File: src/rtl/gpu_raster_pkg.sv
// Shared raster-pipeline definitions: coordinate/error widths, screen limits and FSM encodings.
// The framebuffer writer reads the same screen limits, so they live here.
`timescale 1ns/1ps
package gpu_raster_pkg;

  localparam int COORD_W_DEFAULT  = 11;
  localparam int ERR_W_DEFAULT    = COORD_W_DEFAULT + 3;
  localparam int SCREEN_W_DEFAULT = 640;
  localparam int SCREEN_H_DEFAULT = 480;

  // Rasterizer FSM, kept as plain constants so older blocks can share the encoding.
  typedef logic [1:0] state_t;
  localparam state_t IDLE  = 2'd0;
  localparam state_t SETUP = 2'd1;
  localparam state_t DRAW  = 2'd2;

endpackage

File: src/rtl/bresenham_step.sv
// One integer Bresenham step: from the pre-step error and current pixel, produce the next
// error term and pixel. Purely combinational.
`timescale 1ns/1ps
module bresenham_step #(
  parameter int COORD_W = 11,
  parameter int ERR_W   = COORD_W + 3
) (
  input  logic signed [ERR_W-1:0]   err,
  input  logic signed [ERR_W-1:0]   dx,
  input  logic signed [ERR_W-1:0]   dy,
  input  logic                      sx_neg,
  input  logic                      sy_neg,
  input  logic        [COORD_W-1:0] cur_x,
  input  logic        [COORD_W-1:0] cur_y,
  output logic signed [ERR_W-1:0]   next_err,
  output logic        [COORD_W-1:0] next_x,
  output logic        [COORD_W-1:0] next_y
);

  localparam logic [COORD_W-1:0] ONE = COORD_W'(1);

  logic signed [ERR_W-1:0] e2;

  // NOTE: every output gets a default before the ifs, otherwise a missed branch infers a latch.
  always_comb begin
    e2       = err <<< 1;
    next_err = err;
    next_x   = cur_x;
    next_y   = cur_y;
    // Both tests use the pre-step e2; the two corrections accumulate.
    if (e2 >= dy) begin
      next_err = next_err + dy;
      next_x   = sx_neg ? cur_x - ONE : cur_x + ONE;
    end
    if (e2 <= dx) begin
      next_err = next_err + dx;
      next_y   = sy_neg ? cur_y - ONE : cur_y + ONE;
    end
  end

endmodule

File: src/rtl/line_rasterizer.sv
// Turns a vertex pair into a stream of on-screen pixel writes with Bresenham stepping.
// One pixel retires per cycle; off-screen pixels are skipped without being presented.
`timescale 1ns/1ps
module line_rasterizer
  import gpu_raster_pkg::*;
#(
  parameter int COORD_W  = COORD_W_DEFAULT,
  parameter int SCREEN_W = SCREEN_W_DEFAULT,
  parameter int SCREEN_H = SCREEN_H_DEFAULT
) (
  input  logic        clock,
  input  logic        reset_n,
  input  logic        in_valid,
  output logic        in_ready,
  input  logic [15:0] in_x0,
  input  logic [15:0] in_y0,
  input  logic [15:0] in_x1,
  input  logic [15:0] in_y1,
  input  logic [15:0] in_color,
  output logic        out_valid,
  input  logic        out_ready,
  output logic [15:0] out_x,
  output logic [15:0] out_y,
  output logic [15:0] out_color,
  output logic        busy,
  output logic        line_done
);

  localparam int ERR_W = COORD_W + 3;

  typedef logic        [COORD_W-1:0] coord_t;
  typedef logic signed [ERR_W-1:0]   err_t;

  // One extra bit so limits up to 2**COORD_W still compare correctly.
  localparam logic [COORD_W:0] X_LIMIT = (COORD_W+1)'(SCREEN_W);
  localparam logic [COORD_W:0] Y_LIMIT = (COORD_W+1)'(SCREEN_H);

  state_t      state;
  coord_t      x0, y0, x1, y1;
  coord_t      cur_x, cur_y;
  logic [15:0] color;
  err_t        dx, dy, err;
  logic        sx_neg, sy_neg;

  err_t   x0_e, y0_e, x1_e, y1_e;
  err_t   diff_x, diff_y, abs_x, abs_y;
  err_t   next_err;
  coord_t next_x, next_y;
  logic   visible, at_end, retire;

  // Upper port bits beyond COORD_W carry no meaning for this block.
  logic unused_hi;
  assign unused_hi = ^{in_x0[15:COORD_W], in_y0[15:COORD_W],
                       in_x1[15:COORD_W], in_y1[15:COORD_W]};

  always_comb begin
    x0_e   = {{(ERR_W-COORD_W){1'b0}}, x0};
    y0_e   = {{(ERR_W-COORD_W){1'b0}}, y0};
    x1_e   = {{(ERR_W-COORD_W){1'b0}}, x1};
    y1_e   = {{(ERR_W-COORD_W){1'b0}}, y1};
    diff_x = x1_e - x0_e;
    diff_y = y1_e - y0_e;
    abs_x  = diff_x[ERR_W-1] ? -diff_x : diff_x;
    abs_y  = diff_y[ERR_W-1] ? -diff_y : diff_y;
  end

  bresenham_step #(
    .COORD_W (COORD_W),
    .ERR_W   (ERR_W)
  ) u_step (
    .err      (err),
    .dx       (dx),
    .dy       (dy),
    .sx_neg   (sx_neg),
    .sy_neg   (sy_neg),
    .cur_x    (cur_x),
    .cur_y    (cur_y),
    .next_err (next_err),
    .next_x   (next_x),
    .next_y   (next_y)
  );

  always_comb begin
    visible = ({1'b0, cur_x} < X_LIMIT) && ({1'b0, cur_y} < Y_LIMIT);
    at_end  = (cur_x == x1) && (cur_y == y1);
    // A clipped pixel never waits on downstream.
    retire  = (state == DRAW) && (!visible || out_ready);
  end

  assign in_ready  = (state == IDLE);
  assign busy      = (state == SETUP) || (state == DRAW);
  assign out_valid = (state == DRAW) && visible;
  assign line_done = retire && at_end;
  assign out_x     = {{(16-COORD_W){1'b0}}, cur_x};
  assign out_y     = {{(16-COORD_W){1'b0}}, cur_y};
  assign out_color = color;

  // NOTE: sequential state uses non-blocking assignments so every register samples pre-edge values.
  always_ff @(posedge clock or negedge reset_n) begin
    if (!reset_n) begin
      state  <= IDLE;
      x0     <= '0;
      y0     <= '0;
      x1     <= '0;
      y1     <= '0;
      cur_x  <= '0;
      cur_y  <= '0;
      color  <= '0;
      dx     <= '0;
      dy     <= '0;
      err    <= '0;
      sx_neg <= 1'b0;
      sy_neg <= 1'b0;
    end else begin
      case (state)
        IDLE: begin
          if (in_valid) begin
            x0    <= in_x0[COORD_W-1:0];
            y0    <= in_y0[COORD_W-1:0];
            x1    <= in_x1[COORD_W-1:0];
            y1    <= in_y1[COORD_W-1:0];
            color <= in_color;
            state <= SETUP;
          end
        end
        SETUP: begin
          dx     <= abs_x;
          dy     <= -abs_y;
          err    <= abs_x - abs_y;
          sx_neg <= !(x0 < x1);
          sy_neg <= !(y0 < y1);
          cur_x  <= x0;
          cur_y  <= y0;
          state  <= DRAW;
        end
        DRAW: begin
          if (retire) begin
            if (at_end) begin
              state <= IDLE;
            end else begin
              err   <= next_err;
              cur_x <= next_x;
              cur_y <= next_y;
            end
          end
        end
        default: state <= IDLE;
      endcase
    end
  end

endmodule

File: config.mk
export PLATFORM = ihp-sg13g2
export DESIGN_NAME = line_rasterizer
export DESIGN_NICKNAME = d
export VERILOG_FILES = /design/src/rtl/gpu_raster_pkg.sv /design/src/rtl/bresenham_step.sv /design/src/rtl/line_rasterizer.sv
export SDC_FILE = /design/constraint.sdc
export NUM_CORES = 1
export LEC_CHECK = 0
export BUFFER_PORTS_ARGS = -buffer_cell sg13g2_buf_2
export CAP_MARGIN = 15
export CORE_AREA = 22 22 199 202
export DETAILED_ROUTE_END_ITERATION = 8
export DIE_AREA = 0 0 221 224
export PLACE_DENSITY_LB_ADDON = 0.15
export SETUP_SLACK_MARGIN = 0.5
export SYNTH_ARGS = -nofsm -noshare
export SYNTH_HDL_FRONTEND = slang
export SYNTH_SLANG_ARGS = --single-unit
File: constraint.sdc
create_clock -name clock -period 3.9 [get_ports clock]
set_clock_uncertainty 0.2 [all_clocks]
set_input_delay 0.585 -clock clock [delete_from_list [all_inputs] [get_ports clock]]
set_output_delay 0.585 -clock clock [all_outputs]
set_load 0.1 [all_outputs]
==> run summary, run 1 <==
Setup slack on the critical path of the routed design comes to 608 ps. The max-fanout violation count is 1. The detailed router finished its first iteration with 604 violations.

The CTS tree is done. The largest family of logic cells by synthesized area is simple AND/OR/NAND/NOR gates. Multiplexer cells account for 6.74% of the synthesized area. The largest single stage delay on the critical path is 250 ps. The cell area after placement came out at 19200 um2. The maximum fanout encountered on the critical timing path is 7.

The share of the clock period used by the worst path after layout came out at 84.4%. The post-synthesis sequential area ratio came out at 31.7%. The startpoint identified for the worst register-to-register timing path is dy[9].

The path length in cells of the critical path is 20. Data on the critical path is required at its endpoint by 3950 ps. The worst reg-to-reg path cell count is 20.

Prior to clock tree synthesis, the placed netlist has a worst setup slack of 396 ps. The fmax came out at 304 MHz. The synthesized netlist contains 39 unique library cells. The run finished, with violations left. In the routed design, unresolved DRC markers number 0. From synthesis to final layout, the design area changed by 12.6%. The family with the most delay on the worst path is compound AO/OA/AOI/OAI gates. The slowest cell on the critical path is sg13g2_dfrbpq_1.

The count of antenna-violating nets left after detailed routing came out at 0. Counting stages on the worst path, the most repeated cell is sg13g2_a221oi_1. In this run the number of H-tree levels came out at 5. The most critical setup path has its endpoint at err[12]. The flow inserted 0 tap cells. After synthesis, the mean cell area works out to 13.6 um2. STA classifies the critical path endpoint as a flop. Setup violations remaining at the end of the flow were counted as 0. The pin count of the biggest net entering global routing is 17. The placed wire-length estimate after detailed placement is 31600 um. Setup repair after global routing could not meet its margin everywhere.

The worst hold path belongs to the class flop to flop. Counting every instance in the synthesized netlist gives 1383. The length of the first detailed-routing pass in iterations is 5. The buffering stage count on the worst path with inverters included came out at 4. After routing the design area is 21200 um2. For this design the ratio of total power to cell area is 162 nW/um2. Adding up every negative setup slack in the final design gives 0 ps.

The number of vias per cell after detailed routing came out at 6.46. The diode insertion count for antenna repair came out at 0. The number of antenna violations at the first check in global routing came out at 0. The tree is rooted in a sg13g2_buf_8. The static power due to leakage is 772 nW. The number of maximum-capacitance constraint violations is 0. STA classifies the critical path startpoint as a flop.

The aggregate global-route resource usage is 10.6%. Global routing finished with a remaining overflow of 0. The clock insertion delay at the later pin of the skew report came out at 370 ps. The layout net count is 1626. The design draws 3.44 mW. The congestion estimate from routability-driven global placement came to 0.584. The most critical setup path has its startpoint at dy[9]. The total count of hold-check failures in the final report came out at 0. The share of the synthesized netlist area taken by xor and xnor gates came out at 10.1%. The first global-routing pass estimated 62400 um of wire. In the layout the commonest cells are sg13g2_o21ai_1 (158), sg13g2_buf_2 (118), sg13g2_dfrbpq_1 (116), sg13g2_buf_1 (116), sg13g2_nor2_1 (104). The count of port buffers added during placement is 105. The number of vias in the routed layout is 9989. After clock tree synthesis, the clock-pin slew on the worst setup and hold paths is 30 ps. The startpoint identified for the worst hold timing path is dy[5]. The post-synthesis instance area is 18800 um2. The synthesis-stage register bit count is 122.

The via count of the first global-routing pass came out at 9402. The number of warnings printed during yosys synthesis came out at 1. The floorplan step defined a die boundary enclosing 49500 um2. For the pin with the worst max-slew slack, the measured transition is 475 ps.

The most common cell after layout, fill and taps aside is sg13g2_o21ai_1. The detailed-route wire length per cell came out at 26.3 um. Setup slack on the worst reg-to-reg path comes out at 610 ps. The maximum buffer depth of the clock tree came out at 3. Walking the worst path, the cells encountered are inv_1, a22oi_1, and4_1, a221oi_1, buf_2, o21ai_1, xnor2_1, a221oi_1, buf_2, nor3_2, o21ai_1, nand4_1, buf_4, a221oi_1, o21ai_1, a21o_1, a221oi_1, mux2_1, a22oi_1, nand2b_2.

The horizontal extent of the die is 221 um. At the worst endpoint, the arrival time is 3340 ps. The worst setup path category is flop to flop.

Measured on the finished design, the core utilization comes to 67.6%. The time the final worst path needs with I/O delays and setup is 3290 ps. IR analysis of the VDD net gives a maximum drop of 5.96 mV.

The clock sink count is 122. The share of cells above drive strength 1 is 14.0%. The worst register-to-register path ends at err[12]. Summed over all layers, the routed wires come to 40600 um. The checks that failed: max-fanout violations. The area of the core is 31400 um2. The simple-gate share of the synthesized area came out at 25.0%.

The number of clock buffers added by TritonCTS is 49. The initial utilization of the core area, before any placement, comes to 60.1%. In this run the vertical extent of the chip is 224 um. In the synthesized netlist the dominant register cell turns out to be sg13g2_dfrbpq_1.

The row count is 47. The max-slew violation count is 0. The total I/O pin count came out at 136. The synthesized netlist devotes 17.3% of its cell area to compound gates. In this run the tightest slew margin relative to its limit is 81.1%.
## area by class of cell
type / instances / area [um2]
Inverter: 79 / 443
Clock buffer: 49 / 1500
Tie cell: 10 / 72.6
Multi-Input combinational cell: 1043 / 11200
Clock inverter: 6 / 32.7
Sequential cell: 122 / 5990
Timing Repair Buffer: 237 / 1960
Fill cell: 1562 / 10200
## worst min-delay path: cells and delay by family, from the launching register on
family | cells | cell delay [ps]
AOI/OAI and AO/OA | 1 | 40
DFF | 1 | 190
and+or+nand+nor | 1 | 40
## routing by layer
| metal | wire length [um] | share of wire (%) | GRT usage, % | vias to the layer above |
|---|---|---|---|---|
| Metal2 | 21100 | 52 | 26.6 | 4553 |
| Metal4 | 1840 | 4.5 | 0.167 | 2 |
| Metal5 | 14 | 0.034 | 0 | - |
| Metal3 | 17600 | 43 | 16.8 | 288 |
| Metal1 | - | - | - | 5146 |
## kinds of logic after synthesis
| kind of cell | Yosys count |
|---|---|
| XOR/XNOR | 131 |
| multiplexers | 70 |
| AO/OA/AOI/OAI | 324 |
| AND/OR/NAND/NOR | 518 |
| flip-flops | 122 |
| buffers and inverters | 217 |
| other | 1 |
## where the power goes
part	internal [mW]	switching (mW)
registers	1.66	0
clock network	1.22	0.495
logic	0.0185	0.0424
## cell usage after synthesis (7+ instances only)
| master | instances | area (um2) |
|---|---|---|
| sg13g2_or3_1 | 13 | 165 |
| sg13g2_xor2_1 | 29 | 421 |
| sg13g2_buf_8 | 10 | 236 |
| sg13g2_nand2_1 | 100 | 726 |
| sg13g2_nand2b_1 | 39 | 354 |
| sg13g2_nor2_1 | 105 | 762 |
| sg13g2_and2_1 | 24 | 218 |
| sg13g2_a21o_1 | 18 | 229 |
| sg13g2_a221oi_1 | 30 | 435 |
| sg13g2_dfrbpq_1 | 122 | 5980 |
| sg13g2_mux2_1 | 70 | 1270 |
| sg13g2_nor2b_1 | 38 | 345 |
| sg13g2_inv_1 | 76 | 414 |
| sg13g2_or4_1 | 7 | 102 |
| sg13g2_buf_1 | 100 | 726 |
| sg13g2_or2_1 | 24 | 218 |
| sg13g2_nand3_1 | 50 | 454 |
| sg13g2_nor4_1 | 18 | 196 |
| sg13g2_a22oi_1 | 41 | 445 |
| sg13g2_xnor2_1 | 102 | 1480 |
| sg13g2_o21ai_1 | 158 | 1430 |
| sg13g2_a21oi_1 | 73 | 662 |
| sg13g2_nor3_1 | 35 | 318 |
| sg13g2_buf_4 | 11 | 160 |
| sg13g2_nand3b_1 | 15 | 191 |
| sg13g2_and3_1 | 10 | 127 |
| sg13g2_buf_2 | 17 | 154 |
| sg13g2_nand4_1 | 15 | 163 |
## what timing repair did
item	4_1_cts	5_1_grt
endpoints found under the hold margin	0	0
resized for setup	1	27
pin swaps	5	40
hold buffers	0	0
endpoints found under the setup margin	3	6
setup buffers	4	43
## sequential cells by signal, summed over array words and instances (netlist names)
signal / flops
state: 2
sx_neg: 1
err: 13
sy_neg: 1
x0: 11
cur_y: 11
x1: 11
y0: 11
cur_x: 11
y1: 11
out_color: 16
dx: 11
dy: 12
## worst min path at each step
stage | cells past startpoint | endpoint
detailed placement | 2 | dy[10]
global route | 2 | dy[5]
floorplan | 2 | dy[10]
finish | 2 | dy[5]
global placement | 2 | dy[10]
CTS | 2 | dy[10]
## stage by stage
stage | hold slack (ps) | cells
after CTS | 114 | 1503
after detailed placement | 107 | 1444
after global placement | 105 | 1444
after floorplan | 72.5 | 1392
after global routing | 122 | 1546
final | 108 | 1546
No activity file was read; power rests on OpenSTA's default activity.
==> run 2: changes to the inputs <==
==> constraint.sdc (replaced) <==
create_clock -name clock -period 3.3 [get_ports clock]
set_clock_uncertainty 0.2 [all_clocks]
set_input_delay 0.495 -clock clock [delete_from_list [all_inputs] [get_ports clock]]
set_output_delay 0.495 -clock clock [all_outputs]
set_load 0.1 [all_outputs]
==> run 2 against run 1 <==
Effect of this change: the flow finishes with violations (max-fanout violations, negative setup slack); critical endpoint unchanged; combinational power is 17% higher; total power up 18%; first-iteration DRC count fell by 4.1%; flip-flop and latch count did not move; highest routed layer is now Metal4; final area grew 2.8%; maximum frequency fell by 1.5%.
==> run summary, run 2 (synthesis gave the netlist of run 1 again) <==
The run finished, with violations left. The checks that failed: max-fanout violations, negative setup slack. In the layout the commonest cells are sg13g2_buf_1 (172), sg13g2_o21ai_1 (158), sg13g2_buf_2 (120). The worst-case headroom to the max-slew limit is 86.1%. The time the final worst path needs with I/O delays and setup came out at 3340 ps. The largest single stage delay on the critical path is 230 ps.

The max-fanout violation count came out at 1. The worst hold path belongs to the class flop to flop. After clock tree synthesis, the clock-pin slew on the worst setup and hold paths is 30 ps. The slowest stage of the critical path belongs to the cell sg13g2_a221oi_1.

The aggregate routed wire length came out at 42300 um. The sequential standard cell area came out at 5990 um2. Setup repair after global routing could not meet its margin everywhere.

The number of levels the H-tree was split into came out at 5. The detailed-route DRC error count came out at 0. The pin count of the biggest net entering global routing came out at 17. The critical path data required time is 3350 ps. The count of placed standard cells in the final layout, fillers left out is 1605. The post-layout utilization of the core came out at 69.5%. The tree built by TritonCTS fans out to 122 sinks.

The length of the first detailed-routing pass in iterations is 4. The max-slew violation count came out at 0. The number of flip-flops in the largest register came out at 16. The minimum setup slack in the final design is -43.2 ps. Dividing the detail-routed via count by the number of cells gives 6.42. 0 antenna diodes ended up in the layout. Prior to clock tree synthesis, the placed netlist has a worst setup slack of -70.4 ps. The number of maximum-capacitance constraint violations came out at 0. The area growth from synthesis to layout is 15.8%. The multi-input combinational cells in the finished layout cover a total of 11400 um2.

The area of the core is 31400 um2. The most numerous cell type found on the critical path is sg13g2_a221oi_1. The number of tap cells added at floorplan is 0. The number of antenna violations at the first check in global routing came out at 0. The via count of the first global-routing pass came out at 9982. The count of endpoints failing setup in the final report came out at 1. The library cell used most frequently in the layout, excluding fill and tap cells, is sg13g2_buf_1. The endpoint class of the critical path is a flop. The worst setup path category is flop to flop.

After filler insertion, the fill cell instance count of the layout stands at 1574. The critical path goes through nand2b_1, a221oi_1, o21ai_1, a221oi_1, buf_4, mux2_1, and4_1, a221oi_1, buf_2, nor3_2, o21ai_1, nand4_1, buf_2, a221oi_1, o21ai_1, a21o_1, a221oi_1, mux2_1, a22oi_1, nand2b_2. The count of port buffers added during placement is 105. The share of cells above drive strength 1 is 15.0%. The share of the clock period used by the worst path after layout is 101%. The floorplan step set the die width to 221 um.

The floorplan die area is 49500 um2. The number of buffers inserted during clock tree synthesis came out at 49. The layout net count is 1684.

The detailed-route wire length per cell is 26.4 um. The initial DRC count is 579. The total count of hold-check failures in the final report is 0.

The placed wire-length estimate after detailed placement came out at 33100 um. The number of vias in the routed layout is 10300. The clock insertion delay at the later pin of the skew report is 370 ps.

After floorplanning, the core was divided into 47 placement rows. At the pin with the least slew margin, the transition time is 348 ps. The total congestion overflow after global routing is 0. The worst setup path is launched from a flop. TritonCTS built the clock tree. The fmax came out at 299 MHz.

In this run the clock root is driven by a sg13g2_buf_8. The maximum fanout encountered on the critical timing path came out at 7. For this design the top-level I/O count stands at 136.

The static power due to leakage is 738 nW. The aggregate global-route resource usage came out at 11.2%. The count of nets left with antenna violations once routing finished came out at 0.

At the end of routability-driven placement, the weighted congestion stood at 0.584. The worst voltage drop across the vdd grid came out at 4.35 mV. The number of placed instances, taps included came out at 1508. The first global-routing pass estimated 65600 um of wire. The arrival time at the worst endpoint is 3390 ps.

The initial utilization of the core area, before any placement, comes to 60.1%. In this run the power density over the cells is 187 nW/um2. The maximum buffer depth of the clock tree came out at 3.

In this run the vertical extent of the chip is 224 um.
==> run 2: timing repair <==
item                                    in CTS  in global routing
pin swaps                                   44                 36
hold endpoints to repair                     0                  0
setup buffers                               28                 13
resized for setup                           25                 22
endpoints found under the setup margin      12                 18
hold buffers                                 0                  0
==> run 2: critical path, delay by kind of cell, from the launching register on <==
family                 cells  cell delay (ps)
AND/OR/NAND/NOR            5              420
buffers and inverters      3              400
flip-flops                 1              180
multiplexers               2              380
AO/OA/AOI/OAI             10             1650
==> run 2: worst paths after layout <==
kind / depth (start not counted) / slack, ps / end / startpoint
hold / removal: 2 / 100 / dx[7] / dx[7]
setup / recovery: 20 / -40 / err[12] / dy[1]
max in group asynchronous: 4 / 1880 / err[1] / reset_n
hold reg to reg: 2 / 100 / dx[7] / dx[7]
min in group asynchronous: 1 / 170 / cur_x[1] / reset_n
setup reg to reg: 20 / -40 / err[12] / dy[1]
==> run 2: layout make-up <==
cell class	count	area share (%)
Clock buffer	50	6.93
Clock inverter	6	0.150
Inverter	79	2.01
Multi-Input combinational cell	1043	52.1
Sequential cell	122	27.4
Tie cell	10	0.333
Timing Repair Buffer	295	11.1
==> run 2: power by group <==
| group | internal [mW] | switching (mW) |
|---|---|---|
| Combinational | 0.0221 | 0.0494 |
| Clock | 1.44 | 0.591 |
| Sequential | 1.96 | 0 |
==> run 2: metrics by stage <==
step	instance area [um2]	hold WS, ps	power [mW]	setup TNS [ps]
6_report	21800	98.5	4.07	-43.2
3_5_place_dp	19700	82.6	2.05	-70.4
5_1_grt	21800	90.2	4.16	-802
2_1_floorplan	19000	72.5	2.00	0
3_3_place_gp	19700	77.9	2.05	0
4_1_cts	21600	89.1	4.08	-15.8
==> run 2: layer usage <==
layer,wire [um],GRT usage [%],vias up
Metal5,0,0,-
Metal3,18200,17.3,349
Metal1,-,-,5253
Metal4,2220,0.282,0
Metal2,22000,28.1,4710
